--- config.mk ---
export PLATFORM = ihp-sg13g2
export DESIGN_NAME = banked_mem_ctrl
export DESIGN_NICKNAME = d
export VERILOG_FILES = /design/src/rtl/banked_mem_ctrl.sv
export SDC_FILE = /design/constraint.sdc
export NUM_CORES = 1
export LEC_CHECK = 0
export ABC_AREA = 1
export BUFFER_PORTS_ARGS = -buffer_cell sg13g2_buf_1
export CAP_MARGIN = 20
export CORE_UTILIZATION = 30
export CTS_BUF_LIST = sg13g2_buf_16
export DETAILED_ROUTE_END_ITERATION = 10
export PLACE_DENSITY_LB_ADDON = 0.12
export RECOVER_POWER = 100
export SETUP_SLACK_MARGIN = 0.2
export SYNTH_ARGS = -nofsm -noshare
export SYNTH_HDL_FRONTEND = slang
export SYNTH_SLANG_ARGS = --single-unit
--- constraint.sdc ---
create_clock -name clk_pi -period 2.1 [get_ports clk_pi]
set_input_delay 0.42 -clock clk_pi [delete_from_list [all_inputs] [get_ports clk_pi]]
set_output_delay 0.42 -clock clk_pi [all_outputs]
set_load 0.005 [all_outputs]
--- src/rtl/banked_mem_ctrl.sv ---
// rtl/banked_mem_ctrl.sv - multi-bank SRAM controller with per-bank recovery and fixed-latency reads
module banked_mem_ctrl #(
    parameter int NUM_BANKS  = 4,
    parameter int BANK_DEPTH = 8,
    parameter int DATA_W     = 8,
    parameter int RECOVERY   = 1,
    localparam int BANK_W    = $clog2(NUM_BANKS),
    localparam int IDX_W     = $clog2(BANK_DEPTH),
    localparam int ADDR_W    = BANK_W + IDX_W,
    localparam int STRB_W    = DATA_W / 8
) (
    input  logic              clk_pi,
    input  logic              rst_ni,
    input  logic              req_valid_i,
    output logic              req_ready_o,
    input  logic              req_we_i,
    input  logic [ADDR_W-1:0] req_addr_i,
    input  logic [DATA_W-1:0] req_wdata_i,
    input  logic [STRB_W-1:0] req_wstrb_i,
    output logic              rsp_valid_o,
    output logic [DATA_W-1:0] rsp_rdata_o,
    output logic [BANK_W-1:0] rsp_bank_o,
    output logic [15:0]       stall_cnt_o
);

    localparam logic [2:0] REC = 3'(RECOVERY);

    logic [BANK_W-1:0] req_bank;
    logic [IDX_W-1:0]  req_idx;
    logic              accept;

    logic [2:0] busy_q [NUM_BANKS];
    logic [2:0] busy_d [NUM_BANKS];

    logic              s1_valid_q;
    logic              s1_we_q;
    logic [BANK_W-1:0] s1_bank_q;
    logic [IDX_W-1:0]  s1_idx_q;
    logic [DATA_W-1:0] s1_wdata_q;
    logic [STRB_W-1:0] s1_wstrb_q;

    logic [DATA_W-1:0] mem_q [NUM_BANKS][BANK_DEPTH];

    logic              rsp_valid_q, rsp_valid_d;
    logic [DATA_W-1:0] rsp_rdata_q, rsp_rdata_d;
    logic [BANK_W-1:0] rsp_bank_q, rsp_bank_d;
    logic [15:0]       stall_q, stall_d;

    assign req_bank    = req_addr_i[ADDR_W-1:IDX_W];
    assign req_idx     = req_addr_i[IDX_W-1:0];
    assign req_ready_o = rst_ni & (busy_q[req_bank] == 3'd0);
    assign accept      = req_valid_i & req_ready_o;

    // The accepted bank reloads its recovery window; every other bank keeps draining.
    always_comb begin
        for (int b = 0; b < NUM_BANKS; b++) begin
            busy_d[b] = (busy_q[b] != 3'd0) ? busy_q[b] - 3'd1 : 3'd0;
            if (accept && (req_bank == BANK_W'(b))) begin
                busy_d[b] = REC;
            end
        end
    end

    always_ff @(posedge clk_pi) begin
        for (int b = 0; b < NUM_BANKS; b++) begin
            busy_q[b] <= rst_ni ? busy_d[b] : 3'd0;
        end
    end

    always_ff @(posedge clk_pi) begin
        if (!rst_ni) begin
            s1_valid_q <= 1'b0;
        end else begin
            s1_valid_q <= accept;
        end
        if (accept) begin
            s1_we_q    <= req_we_i;
            s1_bank_q  <= req_bank;
            s1_idx_q   <= req_idx;
            s1_wdata_q <= req_wdata_i;
            s1_wstrb_q <= req_wstrb_i;
        end
    end

    // Commit is gated by reset so a request caught in S1 by reset never lands.
    always_ff @(posedge clk_pi) begin
        if (rst_ni && s1_valid_q && s1_we_q) begin
            for (int j = 0; j < STRB_W; j++) begin
                if (s1_wstrb_q[j]) begin
                    mem_q[s1_bank_q][s1_idx_q][8*j +: 8] <= s1_wdata_q[8*j +: 8];
                end
            end
        end
    end

    always_comb begin
        rsp_valid_d = s1_valid_q & ~s1_we_q;
        rsp_rdata_d = '0;
        rsp_bank_d  = '0;
        if (rsp_valid_d) begin
            rsp_rdata_d = mem_q[s1_bank_q][s1_idx_q];
            rsp_bank_d  = s1_bank_q;
        end
    end

    always_comb begin
        stall_d = stall_q;
        if (req_valid_i && !req_ready_o && (stall_q != 16'hFFFF)) begin
            stall_d = stall_q + 16'd1;
        end
    end

    always_ff @(posedge clk_pi) begin
        if (!rst_ni) begin
            rsp_valid_q <= 1'b0;
            rsp_rdata_q <= '0;
            rsp_bank_q  <= '0;
            stall_q     <= 16'd0;
        end else begin
            rsp_valid_q <= rsp_valid_d;
            rsp_rdata_q <= rsp_rdata_d;
            rsp_bank_q  <= rsp_bank_d;
            stall_q     <= stall_d;
        end
    end

    assign rsp_valid_o = rsp_valid_q;
    assign rsp_rdata_o = rsp_rdata_q;
    assign rsp_bank_o  = rsp_bank_q;
    assign stall_cnt_o = stall_q;

endmodule
==> results of run 1 <==
worst min-delay path, delay by kind of cell, from the launching register on:
kind                   cells  cell delay, ns
AND/OR/NAND/NOR            1            0.04
flip-flops                 1            0.16
buffers and inverters      1            0.04
per-layer routing:
layer | part of all wire | track usage
Metal2 | 0.51 | 0.150
Metal3 | 0.48 | 0.121
Metal4 | 0.011 | 0.000679
Metal5 | 0 | 0
repair_timing:
action                                  4_1_cts  5_1_grt
setup buffers                                 2        5
endpoints found under the setup margin       15       36
endpoints found under the hold margin         0        0
gates resized for setup                       3       10
pin swaps                                     3        5
gates cloned                                  0        0
state kept, by name, summed over array words and instances (netlist names), named ones only:
signal / flops
mem_q: 256
stall_cnt_o: 16
busy_q: 12
rsp_rdata_o: 8
s1_wdata_q: 8
s1_idx_q: 3
rsp_bank_o: 2
s1_bank_q: 2
rsp_valid_o: 1
s1_valid_q: 1
s1_we_q: 1
s1_wstrb_q: 1
power by group through the flow:
stage	Sequential (W)	Combinational, W	Clock (W)
after floorplan	0.00897	0.00177	0
after global placement	0.00904	0.00290	0
after detailed placement	0.00905	0.00289	0
after CTS	0.00898	0.00291	0.00539
after global routing	0.00902	0.00326	0.00562
final	0.00898	0.00285	0.00530
cells in the mapped netlist, types with 19 or more instances:
cell        n  area [µm²]
nand3_1   107         971
o21ai_1   341        3090
dfrbpq_1  313       15300
nor2_1     23         167
inv_1     107         582
nand2b_1  130        1180
buf_1     141        1020
nand2_2    19         207
nor3_1     22         200
nand2_1   315        2290
a21oi_1   125        1130
how the worst min path moves through the flow:
stage	from	to	slack, ns	depth (start not counted)
final	busy_q[0][2]	busy_q[0][2]	0.28	2
after global routing	req_wdata_i[6]	s1_wdata_q[6]	0.27	3
after CTS	req_wdata_i[5]	s1_wdata_q[5]	0.26	3
after detailed placement	busy_q[0][2]	busy_q[0][2]	0.27	2
after global placement	busy_q[3][2]	busy_q[3][2]	0.27	2
after floorplan	s1_we_q	rsp_valid_o	0.26	1
cell type report:
cell class	count	area, µm²
Timing Repair Buffer	269	2020
Sequential cell	313	15300
Inverter	109	602
Tie cell	313	2270
Clock inverter	1	5.44
Multi-Input combinational cell	1134	9940
Clock buffer	50	2270
Fill cell	5882	57000
per-stage QoR:
stage                     setup slack [ns]  std cells  cell area, µm²  total power, W   util
after floorplan                      0.411       2018           29300          0.0107      -
after global placement               0.114       2131           30200          0.0119  0.337
after detailed placement             0.111       2131           30200          0.0119  0.337
after CTS                            0.221       2184           32500          0.0173  0.363
after global routing                 0.144       2189           32400          0.0179  0.363
final                                0.336       2189           32400          0.0171  0.363
logic make-up (layout without fill, tap and decap cells):
group | Yosys count | after routing | share of synthesized area
mux | 2 | 2 | 0.00134
buf+inv | 258 | 429 | 0.0647
other cells | 1 | 313 | 0.000269
compound gates | 477 | 477 | 0.161
xor+xnor | 13 | 13 | 0.00698
simple gates | 642 | 642 | 0.198
flops | 313 | 313 | 0.568
==> impl_metrics.env, run 1 <==
export IMPL_fin_crit_sh=0.840
export IMPL_die_area_um2=112000
export IMPL_gr_usage_all_layers=0.0676
export IMPL_start_util=0.302
export IMPL_hold_ws_ns=0.279
export IMPL_cp_common_cell="a21oi_1"
export IMPL_postCtsHoldBufs=0
export IMPL_final_common_cell="o21ai_1"
export IMPL_cap_violations=0
export IMPL_overflow=0
export IMPL_path_depth=9
export IMPL_n_antenna_cell=0
export IMPL_ys_warn_count=1
export IMPL_io_buffers=45
export IMPL_path_clk_slew_ns=0.03
export IMPL_tritoncts="built"
export IMPL_cp_cell_sequence="inv_1 -> buf_1 -> buf_1 -> a21oi_1 -> o21ai_1 -> a21oi_1 -> or4_1 -> nor3_1 -> a21oi_1"
export IMPL_ios=46
export IMPL_clockBufferDepth=3
export IMPL_syn_area_um2=27000
export IMPL_rrSetupSlack_ns=0.34
export IMPL_power_density_nw_per_um2=528
export IMPL_critPathMaxStageDelay_ns=0.28
export IMPL_coreArea_um2=89400
export IMPL_switchingPower_w=0.00399
export IMPL_setup_tns_ns=0
export IMPL_clk_latency_ns=0.28
export IMPL_num_vias=11900
export IMPL_area_delta_synth_final_pct=20.1
export IMPL_relSlewSlack=0.837
export IMPL_finalSetupViolations=0
export IMPL_worstRegToRegCells=9
export IMPL_cp_top_family="buffers and inverters"
export IMPL_grt_pass1_wl_um=87400
export IMPL_die_w_um=335
export IMPL_endpoint_kind="flip-flop"
export IMPL_p_int_w=0.0131
export IMPL_dr_wl_metal4_um=659
export IMPL_ys_ff_latch=313
export IMPL_p_leak_nw=3670
export IMPL_combPwrFrac=0.166
export IMPL_cp_slowest_cell="buf_1"
export IMPL_peakVddDrop_v=0.00627
export IMPL_gp_congestion=0.484
export IMPL_final_min_clock_period_ns=1.76
export IMPL_metal2_length_um=29000
export IMPL_path_class="flip-flop to flip-flop"
export IMPL_antenna_found_initial=0
export IMPL_rows=79
export IMPL_route_detailed_drc=0
export IMPL_htreeDepth=3
export IMPL_root_buffer="buf_16"
export IMPL_clock_sinks=313
export IMPL_grt_max_degree=9
export IMPL_dr_pass1_iters=4
export IMPL_cp_start_kind="flip-flop"
export IMPL_vias_per_cell=5.45
export IMPL_tightest_slew_ns=0.409
export IMPL_rsz0062_at_grt="no"
export IMPL_ant_nets=0
export IMPL_wl_per_cell_um=26.2
export IMPL_drv_fanout=0
export IMPL_slew_viol_final=0
export IMPL_cp_num_buf_inv=3
export IMPL_seq_power_share=0.524
export IMPL_synthCells=1706
export IMPL_pwr_share_clk=0.310
export IMPL_cts_buffers=49
export IMPL_holdCritPathClass="flip-flop to flip-flop"
export IMPL_hpwl_um=43800
export IMPL_ys_types=30
export IMPL_swShare=0.233
export IMPL_final_cell_mix="o21ai_1, nand2_1, tiehi"
export IMPL_outcome="finished clean"
export IMPL_wl_um=57300
export IMPL_synth_top_flop_cell="dfrbpq_1"
export IMPL_clock_fmax_mhz=567
export IMPL_die_height_um=335
export IMPL_taps=0
export IMPL_drive_gt1_frac=0.0498
export IMPL_crit_fanout=8
export IMPL_first_iter_violations=452
export IMPL_grt_pass1_vias=12500
export IMPL_reg2reg_to="rsp_rdata_o[7]"
export IMPL_arrival_ns=1.91
export IMPL_finalHoldViolCount=0
export IMPL_seq_area_frac_synth=0.568
export IMPL_critPathCapture="rsp_rdata_o[7]"
export IMPL_fin_nets=2207
export IMPL_cp_data_required_time_ns=2.25
export IMPL_metal3WireLength_um=27700
export IMPL_skew_ns=0.00544
export IMPL_avgSynthCellArea_um2=15.8
Note: power is estimated with default switching activity, not from simulation.
==> run 2: changes to the inputs <==
==> constraint.sdc (replaced) <==
create_clock -name clk_pi -period 1.4 [get_ports clk_pi]
set_input_delay 0.28 -clock clk_pi [delete_from_list [all_inputs] [get_ports clk_pi]]
set_output_delay 0.28 -clock clk_pi [all_outputs]
set_load 0.005 [all_outputs]
==> run 2 against run 1 <==
The flow now finishes with violations (setup timing). Sequential share of layout area fell by 4.9 points. Clock skew rose by 0.0030 ns. Cell area rose by 12%. Wire length up 6.8%. Total power increased by 60%. Count of clock-buffer cells in the layout is the same. Worst hold slack got worse by 0.11 ns. Die area did not move. Final cell count increased by 5.8%. Global-route usage grew 0.34 points. Worst setup slack worse by 0.44 ns.
==> impl_metrics.env, run 2 (synthesis gave the netlist of run 1 again) <==
export IMPL_tritoncts="built"
export IMPL_layout_cells_non_filler=2316
export IMPL_outcome="complete, but fails checks"
export IMPL_finalInstanceArea_um2=36200
export IMPL_critPathMaxStageDelay_ns=0.18
export IMPL_n_antenna_cell=0
export IMPL_peakVddDrop_v=0.0327
export IMPL_drv_fanout=0
export IMPL_cp_cell_sequence="nand2_2 -> nor3_2 -> nand4_1 -> nor3_2 -> nand4_1 -> buf_2 -> nor3_2 -> nand3_1 -> nand2_2 -> buf_8 -> nand2_2 -> nand2_2 -> nor2b_2"
export IMPL_top_layer="Metal5"
export IMPL_finalHoldViolCount=0
export IMPL_fin_nets=2334
export IMPL_arrival_ns=1.66
export IMPL_finalPower_w=0.0274
export IMPL_start_util=0.302
export IMPL_violations="setup timing"
export IMPL_antenna_found_initial=0
export IMPL_htreeDepth=3
export IMPL_fin_crit_sh=1.07
export IMPL_holdCritPathClass="input pin to flip-flop"
export IMPL_dp_slack_ns=-0.307
export IMPL_clock_fmax_mhz=667
export IMPL_holdPathStages=3
export IMPL_final_cell_mix="o21ai_1, tiehi, dfrbpq_1"
export IMPL_path_clk_slew_ns=0.02
export IMPL_io_buffers=45
export IMPL_gp_congestion=0.486
export IMPL_coreArea_um2=89400
export IMPL_route_detailed_drc=0
export IMPL_p_leak_nw=3530
export IMPL_cp_data_required_time_ns=1.56
export IMPL_ios=46
export IMPL_timing_final_ws_setup_ns=-0.0990
export IMPL_cp_start_kind="flip-flop"
export IMPL_num_vias=12500
export IMPL_tightest_slew_ns=0.411
export IMPL_vias_per_cell=5.41
export IMPL_taps=0
export IMPL_wl_um=61200
export IMPL_worstRegToRegCells=13
export IMPL_die_w_um=335
export IMPL_hpwl_um=44500
export IMPL_registers_top_by_ff_count="mem_q"
export IMPL_cp_slowest_cell="dfrbpq_2"
export IMPL_post_place_cells=2190
export IMPL_finalSetupViolations=18
export IMPL_area_delta_synth_final_pct=34.2
export IMPL_dr_wl_metal4_um=567
export IMPL_grt_max_degree=9
export IMPL_die_area_um2=112000
export IMPL_nFillCells=5611
export IMPL_skew_ns=0.00844
export IMPL_dpl_cell_area_um2=31300
export IMPL_grt_pass1_vias=13200
export IMPL_crit_fanout=8
export IMPL_first_iter_violations=440
export IMPL_setup_tns_ns=-1.32
export IMPL_wl_per_cell_um=26.4
export IMPL_metal2_length_um=31100
export IMPL_postCtsHoldBufs=0
export IMPL_rsz0062_at_grt="yes"
export IMPL_cts_buffers=49
export IMPL_clockBufferDepth=3
export IMPL_relSlewSlack=0.836
export IMPL_gr_usage_all_layers=0.0710
export IMPL_grt_pass1_wl_um=91500
export IMPL_ant_nets=0
export IMPL_final_min_clock_period_ns=1.50
export IMPL_metal3WireLength_um=29600
export IMPL_root_buffer="buf_16"
export IMPL_power_density_nw_per_um2=757
export IMPL_die_height_um=335
export IMPL_rows=79
export IMPL_cp_common_cell="nand2_2"
export IMPL_drive_gt1_frac=0.177
export IMPL_final_common_cell="o21ai_1"
export IMPL_cap_violations=0
export IMPL_largest_reg_flops=256
export IMPL_overflow=0
export IMPL_endpoint_kind="flip-flop"
export IMPL_slew_viol_final=0
export IMPL_clock_sinks=313
export IMPL_path_class="flip-flop to flip-flop"
export IMPL_clk_latency_ns=0.28
export IMPL_dr_pass1_iters=5
[run 2: cell types whose count changed in the layout (fill, tap and decap cells not counted), sizes merged]
cell,change
buf,+127
[run 2: path summary, 6_finish.rpt]
path	slack, ns	start	endpoint
hold / removal	0.17	req_wdata_i[4]	s1_wdata_q[4]
hold reg to reg	0.28	busy_q[1][2]	busy_q[1][2]
setup / recovery	-0.1	stall_cnt_o[1]	stall_cnt_o[3]
setup reg to reg	-0.1	stall_cnt_o[1]	stall_cnt_o[3]
[run 2: critical path, delay by kind of cell, from the launching register on]
kind	cells	cell delay (ns)
flops	1	0.18
simple gates	11	0.99
buf+inv	2	0.21
[run 2: stage by stage]
stage / hold slack (ns) / utilization
after floorplan: 0.258 / -
after global placement: 0.271 / 0.350
after detailed placement: 0.272 / 0.350
after CTS: 0.101 / 0.391
after global routing: 0.104 / 0.405
final: 0.168 / 0.405
[run 2: routing by layer]
layer   up-vias  GRT usage
Metal4        4          0
Metal2     5640      0.157
Metal5        -          0
Metal3       95      0.129
Metal1     6788          -
[run 2: area by class of cell]
class	instances	area, µm²	area share
Clock buffer	50	2270	0.0626
Tie cell	313	2270	0.0627
Multi-Input combinational cell	1134	10400	0.286
Inverter	109	622	0.0172
Sequential cell	313	15400	0.424
Clock inverter	1	5.44	0.000150
Timing Repair Buffer	396	5360	0.148
[run 2: repair_timing]
item	in CTS	in global routing
setup buffers	42	33
gates resized for setup	165	207
pin swaps	63	60
endpoints found under the setup margin	236	239
[run 2: power by group]
| group | switching [W] | internal [W] |
|---|---|---|
| Combinational | 0.00339 | 0.00255 |
| Sequential | 0.000267 | 0.0132 |
| Clock | 0.00281 | 0.00520 |
==> run 3: changes to the inputs <==
--- a/config.mk
+++ b/config.mk
@@ -13,7 +13,7 @@
 export DETAILED_ROUTE_END_ITERATION = 10
 export PLACE_DENSITY_LB_ADDON = 0.12
 export RECOVER_POWER = 100
-export SETUP_SLACK_MARGIN = 0.2
+export SETUP_SLACK_MARGIN = 0.15
 export SYNTH_ARGS = -nofsm -noshare
 export SYNTH_HDL_FRONTEND = slang
 export SYNTH_SLANG_ARGS = --single-unit
==> run 3 against run 2 <==
Clock power is 1% lower. Wire length is 3.3% lower. Die area stayed put. Worst setup slack worse by 0.017 ns. Critical path type unchanged. Via count is 1.1% lower. Sequential power hardly changed. Clock skew hardly changed. Worst hold slack better by 0.0019 ns. Final cell count is 0.13% lower. Cell area is 3.0% lower. Sequential cell count stayed put. The flow still finishes with violations (setup timing).
==> impl_metrics.env, run 3 (synthesis gave the netlist of run 1 again) <==
export IMPL_drive_gt1_frac=0.137
export IMPL_holdCritPathClass="input pin to flip-flop"
export IMPL_relSlewSlack=0.861
export IMPL_final_cell_mix="o21ai_1, tiehi, dfrbpq_1"
export IMPL_p_leak_nw=3580
export IMPL_finish_utilization=0.393
export IMPL_fin_nets=2331
export IMPL_rsz0062_at_grt="yes"
export IMPL_path_class="flip-flop to flip-flop"
export IMPL_die_area_um2=112000
export IMPL_metal2_length_um=29700
export IMPL_holdPathStages=3
export IMPL_coreArea_um2=89400
export IMPL_gp_congestion=0.482
export IMPL_grt_max_degree=9
export IMPL_violations="setup timing"
export IMPL_num_vias=12400
export IMPL_startpoint="stall_cnt_o[1]"
export IMPL_slew_viol_final=0
export IMPL_final_min_clock_period_ns=1.52
export IMPL_grt_pass1_wl_um=88200
export IMPL_skew_ns=0.00828
export IMPL_rrSetupSlack_ns=-0.12
export IMPL_start_util=0.302
export IMPL_outcome="complete, but fails checks"
export IMPL_peakVddDrop_v=0.0135
export IMPL_clock_sinks=313
export IMPL_antenna_found_initial=0
export IMPL_registers_top_by_ff_count="mem_q"
export IMPL_finalSetupViolations=20
export IMPL_final_common_cell="o21ai_1"
export IMPL_cap_violations=0
export IMPL_ant_nets=0
export IMPL_dp_slack_ns=-0.281
export IMPL_clk_latency_ns=0.28
export IMPL_hpwl_um=44100
export IMPL_cts_buffers=49
export IMPL_finalHoldViolCount=0
export IMPL_cp_start_kind="flip-flop"
export IMPL_taps=0
export IMPL_clock_fmax_mhz=660
export IMPL_power_density_nw_per_um2=778
export IMPL_ios=46
export IMPL_largest_reg_flops=256
export IMPL_crit_fanout=8
export IMPL_holdPathEnd="s1_wdata_q[4]"
export IMPL_htreeDepth=3
export IMPL_regArea_um2=15300
export IMPL_cp_data_required_time_ns=1.55
export IMPL_timing_final_ws_setup_ns=-0.116
export IMPL_endpoint_kind="flip-flop"
export IMPL_die_height_um=335
export IMPL_worstReg2RegStart="stall_cnt_o[1]"
export IMPL_rows=79
export IMPL_nFillCells=5655
export IMPL_multi_input_area_um2=10300
export IMPL_root_buffer="buf_16"
export IMPL_first_iter_violations=409
export IMPL_wl_um=59200
export IMPL_min_delay_start="req_wdata_i[4]"
export IMPL_dr_wl_metal4_um=851
export IMPL_setup_tns_ns=-1.50
export IMPL_tightest_slew_ns=0.350
export IMPL_io_buffers=45
export IMPL_drv_fanout=0
export IMPL_gr_usage_all_layers=0.0681
export IMPL_worstRegToRegCells=13
export IMPL_vias_per_cell=5.35
export IMPL_path_clk_slew_ns=0.02
export IMPL_clockBufferDepth=3
export IMPL_route_detailed_drc=0
export IMPL_tritoncts="built"
export IMPL_metal3WireLength_um=28700
export IMPL_grt_pass1_vias=12900
export IMPL_dr_pass1_iters=4
export IMPL_n_antenna_cell=0
export IMPL_die_w_um=335
export IMPL_arrival_ns=1.67
export IMPL_fin_crit_sh=1.08
export IMPL_area_delta_synth_final_pct=30.1
export IMPL_reg2reg_to="stall_cnt_o[8]"
export IMPL_overflow=0
export IMPL_wl_per_cell_um=25.6
## run 3: final cells by class
cell class,instances,area share
tie cells,313,0.0646
clock inverters,1,0.000155
repair buffers,393,0.124
multi-input cells,1134,0.293
inverters,109,0.0175
clock buffers,50,0.0645
flip-flops and latches,313,0.437
## run 3: how the worst max path moves through the flow
stage / end / slack, ns / cells past startpoint
finish: stall_cnt_o[8] / -0.12 / 13
global route: stall_cnt_o[9] / -0.24 / 13
detailed placement: rsp_rdata_o[7] / -0.28 / 10
floorplan: stall_cnt_o[5] / -0.21 / 13
global placement: rsp_rdata_o[7] / -0.33 / 10
CTS: stall_cnt_o[3] / -0.14 / 13
## run 3: what timing repair did
item | 4_1_cts | 5_1_grt
setup buffers | 27 | 30
pin swaps | 43 | 53
gates cloned | 0 | 0
hold endpoints to repair | 0 | 0
hold buffers | 0 | 0
endpoints found under the setup margin | 67 | 202
resized for setup | 114 | 102
## run 3: report_power, final
group          switching [W]  internal, W  total (W)
sequential          0.000253       0.0132     0.0135
clock                0.00273      0.00520    0.00793
combinational        0.00336      0.00260    0.00596
## run 3: stage by stage
stage	hold WS (ns)	std cells	total power (W)	area, µm²
floorplan	0.258	2018	0.0161	29400
global placement	0.272	2205	0.0186	31500
detailed placement	0.272	2205	0.0186	31500
CTS	0.120	2283	0.0272	34600
global route	0.124	2313	0.0285	35100
finish	0.170	2313	0.0274	35100
## run 3: critical path, stage by stage (launching register included)
cell and delay, ns:
dfrbpq_2 0.18, nand2_2 0.06, nor3_2 0.09, nand4_1 0.16, nor3_2 0.12, nand4_1 0.13
buf_2 0.11, nor3_2 0.10, nand2_1 0.08, nand2_1 0.05, nand2b_2 0.08, buf_8 0.11
nand2_2 0.03, nor2b_2 0.09
## run 3: per-layer routing
layer   global-route usage  part of all wire
Metal4                   0             0.014
Metal5                   0           0.00073
Metal2               0.153              0.50
Metal3               0.122              0.48
